## src/rtl/dram_maint_sched_if.sv

```systemverilog
// rtl/dram_maint_sched_if.sv - AXI address gating and maintenance request/ack bundle
interface dram_maint_sched_if;
    logic aw_valid_i;
    logic aw_ready_o;
    logic aw_valid_o;
    logic aw_ready_i;
    logic ar_valid_i;
    logic ar_ready_o;
    logic ar_valid_o;
    logic ar_ready_i;
    logic b_hs_i;
    logic r_last_hs_i;
    logic ref_req_o;
    logic ref_ack_i;
    logic zq_req_o;
    logic zq_ack_i;

    modport slave (
        input  aw_valid_i, aw_ready_i, ar_valid_i, ar_ready_i,
        input  b_hs_i, r_last_hs_i, ref_ack_i, zq_ack_i,
        output aw_ready_o, aw_valid_o, ar_ready_o, ar_valid_o,
        output ref_req_o, zq_req_o
    );

    modport master (
        output aw_valid_i, aw_ready_i, ar_valid_i, ar_ready_i,
        output b_hs_i, r_last_hs_i, ref_ack_i, zq_ack_i,
        input  aw_ready_o, aw_valid_o, ar_ready_o, ar_valid_o,
        input  ref_req_o, zq_req_o
    );
endinterface

```

## src/rtl/dram_maint_sched.sv

```systemverilog
// rtl/dram_maint_sched.sv - periodic refresh/ZQ scheduler gating AXI address traffic
// Optional statistics outputs enabled by DRAM_MAINT_STATS_EN.
module dram_maint_sched #(
    parameter int RefPeriod  = 7800,
    parameter int ZqPeriod   = 1000000,
    parameter int MaxTxns    = 16,
    parameter int AckTimeout = 4096
) (
    input  logic                     clk_i,
    input  logic                     rst_i,
    input  logic                     calib_done_i,
    dram_maint_sched_if.slave        bus,
    output logic                     busy_o,
    output logic                     err_o
`ifdef DRAM_MAINT_STATS_EN
    ,
    output logic [31:0]              ref_cnt_o,
    output logic [31:0]              zq_cnt_o,
    output logic [15:0]              drain_max_o
`endif
);
    localparam int CW = $clog2(MaxTxns + 1);
    localparam int RW = (RefPeriod > 1) ? $clog2(RefPeriod) : 1;
    localparam int ZW = (ZqPeriod > 1) ? $clog2(ZqPeriod) : 1;
    localparam int TW = (AckTimeout > 1) ? $clog2(AckTimeout) : 1;
    localparam logic [RW-1:0] REF_LOAD = RW'((RefPeriod > 0) ? RefPeriod - 1 : 0);
    localparam logic [ZW-1:0] ZQ_LOAD  = ZW'((ZqPeriod > 0) ? ZqPeriod - 1 : 0);
    localparam logic [TW-1:0] TMO_LAST = TW'((AckTimeout > 0) ? AckTimeout - 1 : 0);
    localparam logic [CW-1:0] CNT_MAX  = CW'(MaxTxns);

    typedef enum logic [1:0] {S_INIT, S_IDLE, S_DRAIN, S_REQ} state_t;

    state_t        r_state;
    logic          r_block, r_busy, r_err;
    logic          r_ref_req, r_zq_req, r_ref_due, r_zq_due;
    logic          r_aw_pend, r_ar_pend;
    logic [CW-1:0] r_wr_cnt, r_rd_cnt;
    logic [RW-1:0] r_ref_tmr;
    logic [ZW-1:0] r_zq_tmr;
    logic [TW-1:0] r_tmo_cnt;

    logic w_allow_aw, w_allow_ar, w_aw_valid_o, w_ar_valid_o, w_aw_hs, w_ar_hs;
    logic w_wr_under, w_rd_under, w_in_req, w_ack, w_tmo, w_ref_clr, w_zq_clr;
    logic w_tmr_run, w_ref_exp, w_zq_exp, w_ref_ovr, w_zq_ovr, w_drained;

    // A pending valid always passes so an address already presented is never withdrawn.
    assign w_allow_aw   = (~r_block & (r_wr_cnt != CNT_MAX)) | r_aw_pend;
    assign w_allow_ar   = (~r_block & (r_rd_cnt != CNT_MAX)) | r_ar_pend;
    assign w_aw_valid_o = bus.aw_valid_i & w_allow_aw;
    assign w_ar_valid_o = bus.ar_valid_i & w_allow_ar;
    assign w_aw_hs      = w_aw_valid_o & bus.aw_ready_i;
    assign w_ar_hs      = w_ar_valid_o & bus.ar_ready_i;
    assign w_wr_under   = bus.b_hs_i & ~w_aw_hs & (r_wr_cnt == '0);
    assign w_rd_under   = bus.r_last_hs_i & ~w_ar_hs & (r_rd_cnt == '0);

    assign w_in_req  = (r_state == S_REQ) & calib_done_i;
    assign w_ack     = w_in_req & ((r_ref_req & bus.ref_ack_i) | (r_zq_req & bus.zq_ack_i));
    assign w_tmo     = w_in_req & ~w_ack & (r_tmo_cnt == TMO_LAST);
    assign w_ref_clr = (w_ack | w_tmo) & r_ref_req;
    assign w_zq_clr  = (w_ack | w_tmo) & r_zq_req;
    assign w_tmr_run = (r_state != S_INIT);
    assign w_ref_exp = w_tmr_run && (RefPeriod != 0) && (r_ref_tmr == '0);
    assign w_zq_exp  = w_tmr_run && (ZqPeriod != 0) && (r_zq_tmr == '0);
    assign w_ref_ovr = w_ref_exp & r_ref_due & ~w_ref_clr;
    assign w_zq_ovr  = w_zq_exp & r_zq_due & ~w_zq_clr;
    assign w_drained = (r_wr_cnt == '0) & (r_rd_cnt == '0) & ~r_aw_pend & ~r_ar_pend;

    assign bus.aw_valid_o = w_aw_valid_o;
    assign bus.ar_valid_o = w_ar_valid_o;
    assign bus.aw_ready_o = bus.aw_ready_i & w_allow_aw;
    assign bus.ar_ready_o = bus.ar_ready_i & w_allow_ar;
    assign bus.ref_req_o  = r_ref_req;
    assign bus.zq_req_o   = r_zq_req;
    assign busy_o         = r_busy;
    assign err_o          = r_err;

    always_ff @(posedge clk_i or posedge rst_i) begin
        if (rst_i) begin
            r_aw_pend <= 1'b0;
            r_ar_pend <= 1'b0;
            r_wr_cnt  <= '0;
            r_rd_cnt  <= '0;
        end else begin
            r_aw_pend <= w_aw_valid_o & ~bus.aw_ready_i;
            r_ar_pend <= w_ar_valid_o & ~bus.ar_ready_i;
            if (w_aw_hs & ~bus.b_hs_i)
                r_wr_cnt <= r_wr_cnt + 1'b1;
            else if (~w_aw_hs & bus.b_hs_i & (r_wr_cnt != '0))
                r_wr_cnt <= r_wr_cnt - 1'b1;
            if (w_ar_hs & ~bus.r_last_hs_i)
                r_rd_cnt <= r_rd_cnt + 1'b1;
            else if (~w_ar_hs & bus.r_last_hs_i & (r_rd_cnt != '0))
                r_rd_cnt <= r_rd_cnt - 1'b1;
        end
    end

    always_ff @(posedge clk_i or posedge rst_i) begin
        if (rst_i) begin
            r_state   <= S_INIT;
            r_block   <= 1'b1;
            r_busy    <= 1'b0;
            r_err     <= 1'b0;
            r_ref_req <= 1'b0;
            r_zq_req  <= 1'b0;
            r_ref_due <= 1'b0;
            r_zq_due  <= 1'b0;
            r_ref_tmr <= REF_LOAD;
            r_zq_tmr  <= ZQ_LOAD;
            r_tmo_cnt <= '0;
        end else begin
            if (w_wr_under | w_rd_under | w_tmo | w_ref_ovr | w_zq_ovr)
                r_err <= 1'b1;

            if (w_tmr_run && (RefPeriod != 0))
                r_ref_tmr <= (r_ref_tmr == '0) ? REF_LOAD : r_ref_tmr - 1'b1;
            if (w_tmr_run && (ZqPeriod != 0))
                r_zq_tmr <= (r_zq_tmr == '0) ? ZQ_LOAD : r_zq_tmr - 1'b1;

            // Expiry is written last so a new period is not lost when it lands on a clear.
            if (w_ref_clr) r_ref_due <= 1'b0;
            if (w_zq_clr)  r_zq_due  <= 1'b0;
            if (w_ref_exp) r_ref_due <= 1'b1;
            if (w_zq_exp)  r_zq_due  <= 1'b1;

            if ((r_state != S_INIT) && !calib_done_i) begin
                r_state   <= S_INIT;
                r_block   <= 1'b1;
                r_busy    <= 1'b1;
                r_ref_req <= 1'b0;
                r_zq_req  <= 1'b0;
            end else begin
                case (r_state)
                    S_INIT: begin
                        r_block <= 1'b1;
                        r_busy  <= ~calib_done_i;
                        if (calib_done_i) r_state <= S_IDLE;
                    end
                    S_IDLE: begin
                        if (r_ref_due | r_zq_due) begin
                            r_block <= 1'b1;
                            r_busy  <= 1'b1;
                            r_state <= S_DRAIN;
                        end else begin
                            r_block <= 1'b0;
                            r_busy  <= 1'b0;
                        end
                    end
                    S_DRAIN: begin
                        if (w_drained) begin
                            r_ref_req <= r_ref_due;
                            r_zq_req  <= ~r_ref_due;
                            r_tmo_cnt <= '0;
                            r_state   <= S_REQ;
                        end
                    end
                    S_REQ: begin
                        if (w_ack | w_tmo) begin
                            r_ref_req <= 1'b0;
                            r_zq_req  <= 1'b0;
                            r_block   <= 1'b0;
                            r_busy    <= 1'b0;
                            r_state   <= S_IDLE;
                        end else begin
                            r_tmo_cnt <= r_tmo_cnt + 1'b1;
                        end
                    end
                    default: r_state <= S_INIT;
                endcase
            end
        end
    end

`ifdef DRAM_MAINT_STATS_EN
    logic [31:0] r_ref_cnt, r_zq_cnt;
    logic [15:0] r_drain_cyc, r_drain_max;
    logic [15:0] w_drain_nxt;

    assign w_drain_nxt = (r_drain_cyc == 16'hFFFF) ? r_drain_cyc : r_drain_cyc + 16'd1;
    assign ref_cnt_o   = r_ref_cnt;
    assign zq_cnt_o    = r_zq_cnt;
    assign drain_max_o = r_drain_max;

    always_ff @(posedge clk_i or posedge rst_i) begin
        if (rst_i) begin
            r_ref_cnt   <= '0;
            r_zq_cnt    <= '0;
            r_drain_cyc <= '0;
            r_drain_max <= '0;
        end else begin
            if (w_ack & r_ref_req) r_ref_cnt <= r_ref_cnt + 32'd1;
            if (w_ack & r_zq_req)  r_zq_cnt  <= r_zq_cnt + 32'd1;
            if (r_state == S_DRAIN) begin
                r_drain_cyc <= w_drain_nxt;
                if (w_drain_nxt > r_drain_max) r_drain_max <= w_drain_nxt;
            end else begin
                r_drain_cyc <= '0;
            end
        end
    end
`endif
endmodule
```

## src/flat_wrapper.sv

```systemverilog
// flat-port wrapper written by rule: the top's interface ports become plain ports
module dram_maint_sched_flat 
#(
    parameter int RefPeriod  = 7800,
    parameter int ZqPeriod   = 1000000,
    parameter int MaxTxns    = 16,
    parameter int AckTimeout = 4096
)
  (clk_i, rst_i, calib_done_i, busy_o, err_o, bus_aw_valid_i, bus_aw_ready_i, bus_ar_valid_i, bus_ar_ready_i, bus_b_hs_i, bus_r_last_hs_i, bus_ref_ack_i, bus_zq_ack_i, bus_aw_ready_o, bus_aw_valid_o, bus_ar_ready_o, bus_ar_valid_o, bus_ref_req_o, bus_zq_req_o);
  dram_maint_sched_if bus_i ();
  input  logic clk_i;
  input  logic rst_i;
  input  logic calib_done_i;
  output logic busy_o;
  output logic err_o;
  input wire logic [$bits(bus_i.aw_valid_i)-1:0] bus_aw_valid_i;
  input wire logic [$bits(bus_i.aw_ready_i)-1:0] bus_aw_ready_i;
  input wire logic [$bits(bus_i.ar_valid_i)-1:0] bus_ar_valid_i;
  input wire logic [$bits(bus_i.ar_ready_i)-1:0] bus_ar_ready_i;
  input wire logic [$bits(bus_i.b_hs_i)-1:0] bus_b_hs_i;
  input wire logic [$bits(bus_i.r_last_hs_i)-1:0] bus_r_last_hs_i;
  input wire logic [$bits(bus_i.ref_ack_i)-1:0] bus_ref_ack_i;
  input wire logic [$bits(bus_i.zq_ack_i)-1:0] bus_zq_ack_i;
  output wire logic [$bits(bus_i.aw_ready_o)-1:0] bus_aw_ready_o;
  output wire logic [$bits(bus_i.aw_valid_o)-1:0] bus_aw_valid_o;
  output wire logic [$bits(bus_i.ar_ready_o)-1:0] bus_ar_ready_o;
  output wire logic [$bits(bus_i.ar_valid_o)-1:0] bus_ar_valid_o;
  output wire logic [$bits(bus_i.ref_req_o)-1:0] bus_ref_req_o;
  output wire logic [$bits(bus_i.zq_req_o)-1:0] bus_zq_req_o;
  assign bus_i.aw_valid_i = bus_aw_valid_i;
  assign bus_i.aw_ready_i = bus_aw_ready_i;
  assign bus_i.ar_valid_i = bus_ar_valid_i;
  assign bus_i.ar_ready_i = bus_ar_ready_i;
  assign bus_i.b_hs_i = bus_b_hs_i;
  assign bus_i.r_last_hs_i = bus_r_last_hs_i;
  assign bus_i.ref_ack_i = bus_ref_ack_i;
  assign bus_i.zq_ack_i = bus_zq_ack_i;
  assign bus_aw_ready_o = bus_i.aw_ready_o;
  assign bus_aw_valid_o = bus_i.aw_valid_o;
  assign bus_ar_ready_o = bus_i.ar_ready_o;
  assign bus_ar_valid_o = bus_i.ar_valid_o;
  assign bus_ref_req_o = bus_i.ref_req_o;
  assign bus_zq_req_o = bus_i.zq_req_o;
  dram_maint_sched #(.RefPeriod(RefPeriod), .ZqPeriod(ZqPeriod), .MaxTxns(MaxTxns), .AckTimeout(AckTimeout)) u_core (.clk_i(clk_i), .rst_i(rst_i), .calib_done_i(calib_done_i), .bus(bus_i), .busy_o(busy_o), .err_o(err_o));
endmodule
```

## config.mk

```make
export PLATFORM = ihp-sg13g2
export DESIGN_NAME = dram_maint_sched_flat
export DESIGN_NICKNAME = d
export VERILOG_FILES = /design/src/rtl/dram_maint_sched_if.sv /design/src/rtl/dram_maint_sched.sv /design/src/flat_wrapper.sv
export SDC_FILE = /design/constraint.sdc
export NUM_CORES = 1
export LEC_CHECK = 0
export ABC_AREA = 1
export BUFFER_PORTS_ARGS = -buffer_cell sg13g2_buf_2
export CAP_MARGIN = 20
export CORE_MARGIN = 20
export CORE_UTILIZATION = 48
export DETAILED_ROUTE_END_ITERATION = 10
export PLACE_DENSITY = 0.64
export SYNTH_ARGS = -nofsm -noshare
export SYNTH_HDL_FRONTEND = slang
export SYNTH_SLANG_ARGS = --single-unit
```

## constraint.sdc

```tcl
create_clock -name clk_i -period 2.15 [get_ports clk_i]
set_input_delay 0.3225 -clock clk_i [delete_from_list [all_inputs] [get_ports clk_i]]
set_output_delay 0.3225 -clock clk_i [all_outputs]
set_load 0.01 [all_outputs]
```

==> results of run 1 <==
[critical path, cell delays in order (launching register included)]
cell and delay, ps:
dfrbpq_1 220, nand3_1 160, nor2b_2 100, nand2_2 80, nor2b_2 100, nand3_1 150, nor2b_2 120, nand2_2 70
nand2b_2 40, nand2_2 80, inv_4 40, nor3_2 90, inv_8 40, buf_1 130, nand2_1 70, o21ai_1 50
[layout by cell type (no fill, tap or decap)]
cell type	synthesis	routed
nor3_1	8	8
xor2_1	7	7
nor4_1	2	2
buf_2	0	18
dfrbpq_1	66	66
or2_1	2	2
nor2_1	38	38
inv_4	1	1
nor3_2	1	1
nor2b_2	4	4
nand2b_2	2	2
nand2_1	61	61
buf_8	0	16
and2_1	3	3
inv_1	53	67
nand3_1	36	36
a21o_1	2	2
nand3b_1	8	8
nand2_2	8	8
and3_1	2	2
buf_4	0	1
inv_8	1	1
o21ai_1	27	27
buf_1	1	17
nand4_1	4	4
a21oi_1	32	32
nor2b_1	7	7
xnor2_1	18	18
nor2_2	3	3
nand2b_1	15	15
[power breakdown]
part	switching, W	internal (W)
clock	0.000356	0.000579
combinational	0.000496	0.000388
sequential	0.000200	0.00218
total	0.00105	0.00315
[cell type report]
cell class                 count  area (um^2)  area share [%]
clock buffer                  17          392            5.60
timing repair buffer          35          287            4.10
inverter                      55          318            4.54
multi-input combinational    290         2690            38.5
clock inverter                14         76.2            1.09
sequential                    66         3230            46.2
[cell families after synthesis]
group                     synth area share [%]
buffers and inverters                     5.88
AOI/OAI and AO/OA                         8.90
xor gates and xnor gates                  5.76
DFF                                       51.3
and+or+nand+nor                           28.1
[metrics by stage]
step / setup slack, ps / utilization (%) / hold WS, ps
floorplan: 465 / - / 256
global placement: 587 / 52.2 / 267
detailed placement: 506 / 52.2 / 269
CTS: 490 / 55.9 / 110
global route: 274 / 55.9 / 101
finish: 476 / 55.9 / 125
[final timing paths]
| path | startpoint | slack, ps | end |
|---|---|---|---|
| min in group asynchronous | rst_i | 280 | u_core.r_tmo_cnt[2]$_DFFE_PP0P_ |
| setup / recovery | u_core.r_tmo_cnt[0]$_DFFE_PP0P_ | 480 | u_core.r_tmo_cnt[4]$_DFFE_PP0P_ |
| hold reg to reg | u_core.r_ref_tmr[9]$_DFFE_PP1P_ | 280 | u_core.r_ref_tmr[9]$_DFFE_PP1P_ |
| max in group asynchronous | rst_i | 1350 | u_core.r_wr_cnt[3]$_DFFE_PP0P_ |
| setup reg to reg | u_core.r_tmo_cnt[0]$_DFFE_PP0P_ | 480 | u_core.r_tmo_cnt[4]$_DFFE_PP0P_ |
| hold / removal | bus_aw_ready_i | 130 | u_core.r_aw_pend$_DFF_PP0_ |
[sequential cells by signal, summed over array words and instances, names as in the netlist, 2 cells and up]
register,count
u_core.r_rd_cnt,5
u_core.r_state,2
u_core.r_zq_tmr,20
u_core.r_wr_cnt,5
u_core.r_tmo_cnt,12
u_core.r_ref_tmr,13
[routing by layer]
| metal | up-vias | wire length, um | track usage, % |
|---|---|---|---|
| Metal1 | 1512 | - | - |
| Metal2 | 1176 | 5410 | 16.0 |
| Metal3 | 26 | 3590 | 7.86 |
| Metal4 | 0 | 123 | 0 |
| Metal5 | - | 0 | 0 |
==> run summary, run 1 <==
CP required -> 2350 ps
# DRC -> 0
Initial Util -> 50.3%
depth of the worst register-to-register path -> 15
DP Area -> 6530 um^2
VDD IR-drop max -> 4.37 mV
largest area contributor in the netlist -> dfrbpq_1
DIE AREA -> 23900 um^2
Hold Path Depth -> 2
final hold vios -> 0
YS warnings -> 1
DR vias -> 2714
Clock Pin Slew Worst Setup and Hold Paths -> 30 ps
CTS root buffer -> buf_4
crit share post-route -> 77.8%
IO Port Bufs -> 18
max-cap viol count -> 0
largest net degree at the start of global routing -> 17
fin area -> 7000 um^2
Post-DRT Antenna Nets -> 0
H-tree depth -> 4
max-slew violations -> 0
Synth Instances -> 413
fillers -> 704
most frequent cell after synthesis -> dfrbpq_1
crit path time final -> 1670 ps
Avg Vias per Cell -> 5.69
Finish-stage setup viols -> 0
post-synthesis instance area -> 6300 um^2
gp weighted congestion -> 0.462
Setup CP Type -> flop to flop
post-synthesis sequential area ratio -> 51.3%
number of global-route vias before repair -> 2749
WL final -> 9.12 mm
total core area -> 12500 um^2
Overflow after GRT -> 0
Worst Tran Pin Value -> 337 ps
#FFs+latches synth -> 66
critical path arrival -> 1870 ps
Final nets -> 476
total power -> 0.00420 W
top post-synthesis cells by count -> dfrbpq_1 (66), nand2_1 (61), inv_1 (53)
violated checks -> max-fanout violations
HPWL after DPL -> 7.06 mm
setup TNS -> 0 ps
synth-to-layout area growth -> 11.1%
CTS buffer count -> 17
first-pass GRT wire length -> 15.7 mm
non-filler instance count after layout -> 477
power density over cell area -> 600 nW/um^2
static leakage -> 377 nW
clock tree buffer depth -> 2
post-cts sizing count -> 0
fraction of synthesized cell area taken by the top area cell type -> 51.3%
worst hold path type -> primary input to flop
Clock Latency Late Sink -> 330 ps
TritonCTS clock tree -> done
CP Capture Type -> flop
Avg Cell Area, Syn -> 15.2 um^2
DR iter-0 viols -> 105
Fmax -> 597 MHz
clock sink count -> 66
chip height -> 155 um
Cell variety after synth -> 28
Max-slew headroom -> 86.6%
routed len/inst -> 19.1 um
Site Rows -> 29
placed cell count -> 446
status -> complete, but fails checks
Tapcells -> 0
synthesized net count -> 424
startpoint class of the critical path -> flop
drt pass-1 iters -> 4
Max FO, Critical Path -> 7
io pins -> 19
initial antenna violation count -> 0
main area contributors after synthesis -> dfrbpq_1 (51%), nand2_1 (7.0%), nand3_1 (5.2%)
max-fanout violation count -> 1
top_reg_cell synth -> dfrbpq_1
Worst Skew -> 3.69 ps
gr usage total -> 5.70%
RSZ-0062 raised after global routing -> false
die width -> 155 um
share of cells above drive strength 1 -> 11.5%
CTS Hold Bufs -> 0
diode count -> 0
post-CTS setup buffer count -> 0
No activity file was read; power rests on OpenSTA's default activity.
==> inputs of run 2 (changes only) <==
--- a/config.mk
+++ b/config.mk
@@ -11,7 +11,7 @@
 export CORE_MARGIN = 20
 export CORE_UTILIZATION = 48
 export DETAILED_ROUTE_END_ITERATION = 10
-export PLACE_DENSITY = 0.64
+export PLACE_DENSITY = 0.67
 export SYNTH_ARGS = -nofsm -noshare
 export SYNTH_HDL_FRONTEND = slang
 export SYNTH_SLANG_ARGS = --single-unit
==> constraint.sdc (replaced) <==
create_clock -name clk_i -period 1.4 [get_ports clk_i]
set_input_delay 0.21 -clock clk_i [delete_from_list [all_inputs] [get_ports clk_i]]
set_output_delay 0.21 -clock clk_i [all_outputs]
set_load 0.01 [all_outputs]
==> run 2 against run 1 <==
Highest routed layer unchanged. Sequential share of layout area down 3.8 points. Sequential power rose by 52%. First-iteration DRC count is 5.7% higher. Power up 62%. Clock power increased by 54%. Clock skew down 0.98 ps. Count of clock-buffer cells in the layout is the same. The run ends with max-fanout violations, negative setup slack unresolved. Cell count grew 13%. Final area rose by 9.3%.
==> run summary, run 2 (synthesized netlist as in run 1, its figures left out) <==
Setup WS pre-CTS -> -29.8 ps
Hold Path Depth -> 2
CTS buffer count -> 17
most frequent cells in the layout -> inv_1 (64), buf_1 (64), dfrbpq_1 (58)
synth-to-layout area growth -> 21.5%
max-fanout violation count -> 1
TritonCTS clock tree -> done
sequential share of power -> 53.3%
DR iter-0 viols -> 111
total core area -> 12500 um^2
Site Rows -> 29
RSZ-0062 raised after global routing -> true
gr usage total -> 6.02%
power density over cell area -> 887 nW/um^2
violated checks -> max-fanout violations, negative setup slack
crit path time final -> 1420 ps
CP Capture Type -> flop
diode count -> 0
depth of the worst register-to-register path -> 16
Clk pwr share -> 21.2%
final hold vios -> 0
biggest regs -> u_core.r_zq_tmr: 20 flops, u_core.r_ref_tmr: 13 flops, u_core.r_tmo_cnt: 12 flops
number of flip-flops under the largest register name -> 20
cell breakdown of the critical path -> nand3_1 > nor2b_2 > nand2_2 > nor2b_2 > nand3_1 > nor2b_2 > nand2_2 > nand2b_2 > nand2_2 > inv_4 > nor3_2 > buf_2 > inv_8 > buf_1 > nand2_1 > o21ai_1
share of cells above drive strength 1 -> 18.6%
initial antenna violation count -> 0
WL final -> 10.2 mm
FF+latch area -> 3250 um^2
max-cap viol count -> 0
CP required -> 1600 ps
Tapcells -> 0
number of global-route vias before repair -> 2900
largest net degree at the start of global routing -> 17
area of the multi-input gates -> 2790 um^2
drt pass-1 iters -> 4
Clock Pin Slew Worst Setup and Hold Paths -> 30 ps
VDD IR-drop max -> 9.05 mV
routed len/inst -> 19.0 um
H-tree depth -> 4
DIE AREA -> 23900 um^2
Max FO, Critical Path -> 5
clock tree buffer depth -> 2
Max-slew headroom -> 90.2%
CP top delay family -> simple AND/OR/NAND/NOR gates
Post-DRT Antenna Nets -> 0
delay of the slowest critical-path stage -> 190 ps
worst hold path type -> primary input to flop
IO Port Bufs -> 18
Setup CP Type -> flop to flop
Worst Path Buf+Inv -> 4
Finish-stage setup viols -> 5
Overflow after GRT -> 0
CP max-delay cell -> dfrbpq_2
Final nets -> 536
Worst path depth -> 16
switching share of power -> 25.9%
static leakage -> 351 nW
status -> complete, but fails checks
io pins -> 19
gp weighted congestion -> 0.469
# DRC -> 0
Worst Skew -> 2.72 ps
fillers -> 641
first-pass GRT wire length -> 16.5 mm
Avg Vias per Cell -> 5.51
HPWL after DPL -> 7.57 mm
max-slew violations -> 0
DR vias -> 2960
combinational share of power -> 25.5%
final worst setup slack -> -16.4 ps
CTS root buffer -> buf_4
Worst Tran Pin Value -> 245 ps
startpoint class of the critical path -> flop
Final Util -> 61.1%
Initial Util -> 50.3%
Clock Latency Late Sink -> 330 ps
clock sink count -> 66
critical path arrival -> 1620 ps
die width -> 155 um
chip height -> 155 um
Largest Register -> u_core.r_zq_tmr
crit share post-route -> 101%
Fmax -> 706 MHz
Net Switching -> 0.00176 W
internal power -> 0.00503 W
==> run 2: area by class of cell <==
type                            count  area share (%)
Clock inverter                     14           0.996
Clock buffer                       17            5.12
Inverter                           55            4.22
Multi-Input combinational cell    290            36.4
Timing Repair Buffer               95            10.8
Sequential cell                    66            42.4
==> run 2: through the flow <==
| step | hold WS, ps | TNS, ps | area (um^2) | instances | power (W) |
|---|---|---|---|---|---|
| global placement | 271 | 0 | 6850 | 483 | 0.00513 |
| detailed placement | 277 | -48.1 | 6850 | 483 | 0.00520 |
| CTS | 2.16 | 0 | 7320 | 514 | 0.00665 |
| global route | 8.43 | -1480 | 7650 | 537 | 0.00714 |
| finish | 25.5 | -29.0 | 7650 | 537 | 0.00679 |
| floorplan | 256 | 0 | 6300 | 413 | 0.00469 |
==> run 2: repair_timing <==
item,CTS,global route
endpoints found under the setup margin,4,39
setup buffers,0,22
hold endpoints to repair,0,1
hold buffers,0,1
pin swaps,1,19
resized for setup,2,38
==> run 2: final timing paths <==
kind / from / to / slack (ps)
worst min-delay path: bus_ar_ready_i / u_core.r_ar_pend$_DFF_PP0_ / 30
worst max register to register: u_core.r_tmo_cnt[1]$_DFFE_PP0P_ / u_core.r_tmo_cnt[1]$_DFFE_PP0P_ / -20
max in group asynchronous: rst_i / u_core.r_tmo_cnt[9]$_DFFE_PP0P_ / 880
min in group asynchronous: rst_i / u_core.r_ref_tmr[5]$_DFFE_PP1P_ / 90
worst max-delay path: u_core.r_tmo_cnt[1]$_DFFE_PP0P_ / u_core.r_tmo_cnt[1]$_DFFE_PP0P_ / -20
worst min register to register: u_core.r_ref_tmr[10]$_DFFE_PP1P_ / u_core.r_ref_tmr[10]$_DFFE_PP1P_ / 280
==> run 2: per-layer routing <==
metal,wire length [um],GRT usage [%],vias up
Metal4,118,0,0
Metal5,0,0,-
Metal1,-,-,1633
Metal2,5910,15.8,1299
Metal3,4150,9.09,28
==> run 2: power by group through the flow <==
stage          clock network, W  registers, W  logic [W]
2_1_floorplan                 0       0.00361    0.00109
3_3_place_gp                  0       0.00361    0.00153
3_5_place_dp                  0       0.00362    0.00157
4_1_cts                 0.00146       0.00360    0.00159
5_1_grt                 0.00154       0.00366    0.00194
6_report                0.00144       0.00362    0.00173
==> inputs of run 3 (changes only) <==
--- a/config.mk
+++ b/config.mk
@@ -11,6 +11,7 @@
 export CORE_MARGIN = 20
 export CORE_UTILIZATION = 48
 export DETAILED_ROUTE_END_ITERATION = 10
+export HOLD_SLACK_MARGIN = 0.05
 export PLACE_DENSITY = 0.67
 export SYNTH_ARGS = -nofsm -noshare
 export SYNTH_HDL_FRONTEND = slang
==> run 3 against run 2 <==
The run still ends with max-fanout violations, negative setup slack unresolved. Critical path depth unchanged. Sequential power hardly changed. Clock power is essentially flat. Fmax is essentially flat. Via count increased by 0.10%. Critical endpoint unchanged.
==> run summary, run 3 (synthesized netlist as in run 1, its figures left out) <==
status -> complete, but fails checks
violated checks -> max-fanout violations, negative setup slack
Fin Hold WS -> 90.5 ps
crit path time final -> 1420 ps
power density over cell area -> 885 nW/um^2
Setup crit start -> u_core.r_tmo_cnt[1]$_DFFE_PP0P_
Most Crowded Layer GR -> Metal2
IO Port Bufs -> 18
CP Capture Type -> flop
final worst setup slack -> -16.6 ps
Worst Skew -> 2.83 ps
# DRC -> 0
Final nets -> 537
DIE AREA -> 23900 um^2
number of flip-flops under the largest register name -> 20
FF+latch area -> 3250 um^2
Site Rows -> 29
crit share post-route -> 101%
initial antenna violation count -> 0
Avg Vias per Cell -> 5.51
DR vias -> 2963
CTS root buffer -> buf_4
final hold vios -> 0
VDD IR-drop max -> 9.05 mV
switching share of power -> 25.9%
RSZ-0062 raised after global routing -> true
Finish-stage setup viols -> 5
max-slew violations -> 0
worst reg2reg startpoint -> u_core.r_tmo_cnt[1]$_DFFE_PP0P_
Max-slew headroom -> 90.2%
die width -> 155 um
gp weighted congestion -> 0.469
combinational share of power -> 25.5%
area of the multi-input gates -> 2790 um^2
routed len/inst -> 18.9 um
WL Metal3 -> 4.15 mm
clock sink count -> 66
clock tree buffer depth -> 2
diode count -> 0
Setup CP Type -> flop to flop
critical path arrival -> 1620 ps
share of cells above drive strength 1 -> 18.6%
io pins -> 19
Post-DRT Antenna Nets -> 0
gr usage total -> 6.03%
Max FO, Critical Path -> 5
CP required -> 1600 ps
largest net degree at the start of global routing -> 17
most frequent cells in the layout -> inv_1 (64), buf_1 (64), dfrbpq_1 (58)
worst hold path type -> primary input to async pin
biggest regs -> u_core.r_zq_tmr: 20 flops, u_core.r_ref_tmr: 13 flops, u_core.r_tmo_cnt: 12 flops
number of global-route vias before repair -> 2902
max-cap viol count -> 0
HPWL after DPL -> 7.57 mm
chip height -> 155 um
Net Switching -> 0.00176 W
Clock Latency Late Sink -> 330 ps
Fmax -> 706 MHz
first-pass GRT wire length -> 16.6 mm
Tapcells -> 0
Metal4 wire length -> 117 um
CTS buffer count -> 17
WL final -> 10.2 mm
DR iter-0 viols -> 122
total core area -> 12500 um^2
Worst Tran Pin Value -> 245 ps
total power -> 0.00679 W
Overflow after GRT -> 0
max-fanout violation count -> 1
drt pass-1 iters -> 4
Clk pwr share -> 21.2%
Setup WS pre-CTS -> -29.8 ps
Initial Util -> 50.3%
Metal2 wire length -> 5.91 mm
Largest Register -> u_core.r_zq_tmr
TritonCTS clock tree -> done
static leakage -> 351 nW
Metal2 Use GR -> 15.9%
H-tree depth -> 4
synth-to-layout area growth -> 21.8%
sequential share of power -> 53.3%
non-filler instance count after layout -> 538
Metal4 global-route usage -> 0%
startpoint class of the critical path -> flop
Clock Pin Slew Worst Setup and Hold Paths -> 30 ps
placed cell count -> 483
fillers -> 639
setup TNS -> -29.9 ps
internal power -> 0.00503 W
Metal3 usage -> 9.09%
-- run 3: metal layers --
metal	part of all wire, %	vias up
Metal1	-	1634
Metal2	58	1301
Metal3	41	28
Metal4	1.1	0
Metal5	0	-
-- run 3: final timing paths --
kind,to,slack [ps],cells after the start
hold reg to reg,u_core.r_ref_tmr[10]$_DFFE_PP1P_,280,1
min in group clk_i,u_core.r_state[1]$_DFFE_PP0P_,110,3
setup / recovery,u_core.r_tmo_cnt[1]$_DFFE_PP0P_,-20,16
setup reg to reg,u_core.r_tmo_cnt[1]$_DFFE_PP0P_,-20,16
max in group asynchronous,u_core.r_tmo_cnt[9]$_DFFE_PP0P_,880,4
hold / removal,u_core.r_ref_tmr[5]$_DFFE_PP1P_,90,2
-- run 3: power groups by stage --
stage                     Clock, W  Combinational, W  Sequential (W)
after global placement           0           0.00153         0.00361
after detailed placement         0           0.00157         0.00362
after global routing       0.00154           0.00194         0.00366
final                      0.00144           0.00173         0.00362
after floorplan                  0           0.00109         0.00361
after CTS                  0.00146           0.00159         0.00360
-- run 3: layout make-up --
cell class,count,area share (%)
clock buffers,17,5.11
clock inverters,14,0.994
inverters,55,4.21
multi-input cells,290,36.3
flip-flops and latches,66,42.3
repair buffers,96,11.0
-- run 3: per-stage QoR --
step | util, % | cell area, um^2
2_1_floorplan | - | 6300
3_3_place_gp | 54.7 | 6850
3_5_place_dp | 54.7 | 6850
4_1_cts | 58.8 | 7360
5_1_grt | 61.2 | 7670
6_report | 61.2 | 7670
-- run 3: what timing repair did --
action / CTS / global route
hold buffers: 2 / 0
resized for setup: 2 / 38
pin swaps: 1 / 19
setup buffers: 0 / 22
endpoints found under the setup margin: 4 / 39
hold endpoints to repair: 2 / 0
-- run 3: critical path, stage by stage, from the launching register on --
cell and delay (ps):
dfrbpq_2 190, nand3_1 120, nor2b_2 90, nand2_2 70, nor2b_2 60, nand3_1 120
nor2b_2 80, nand2_2 60, nand2b_2 40, nand2_2 80, inv_4 40, nor3_2 30
buf_2 100, inv_8 40, buf_1 80, nand2_1 50, o21ai_1 40
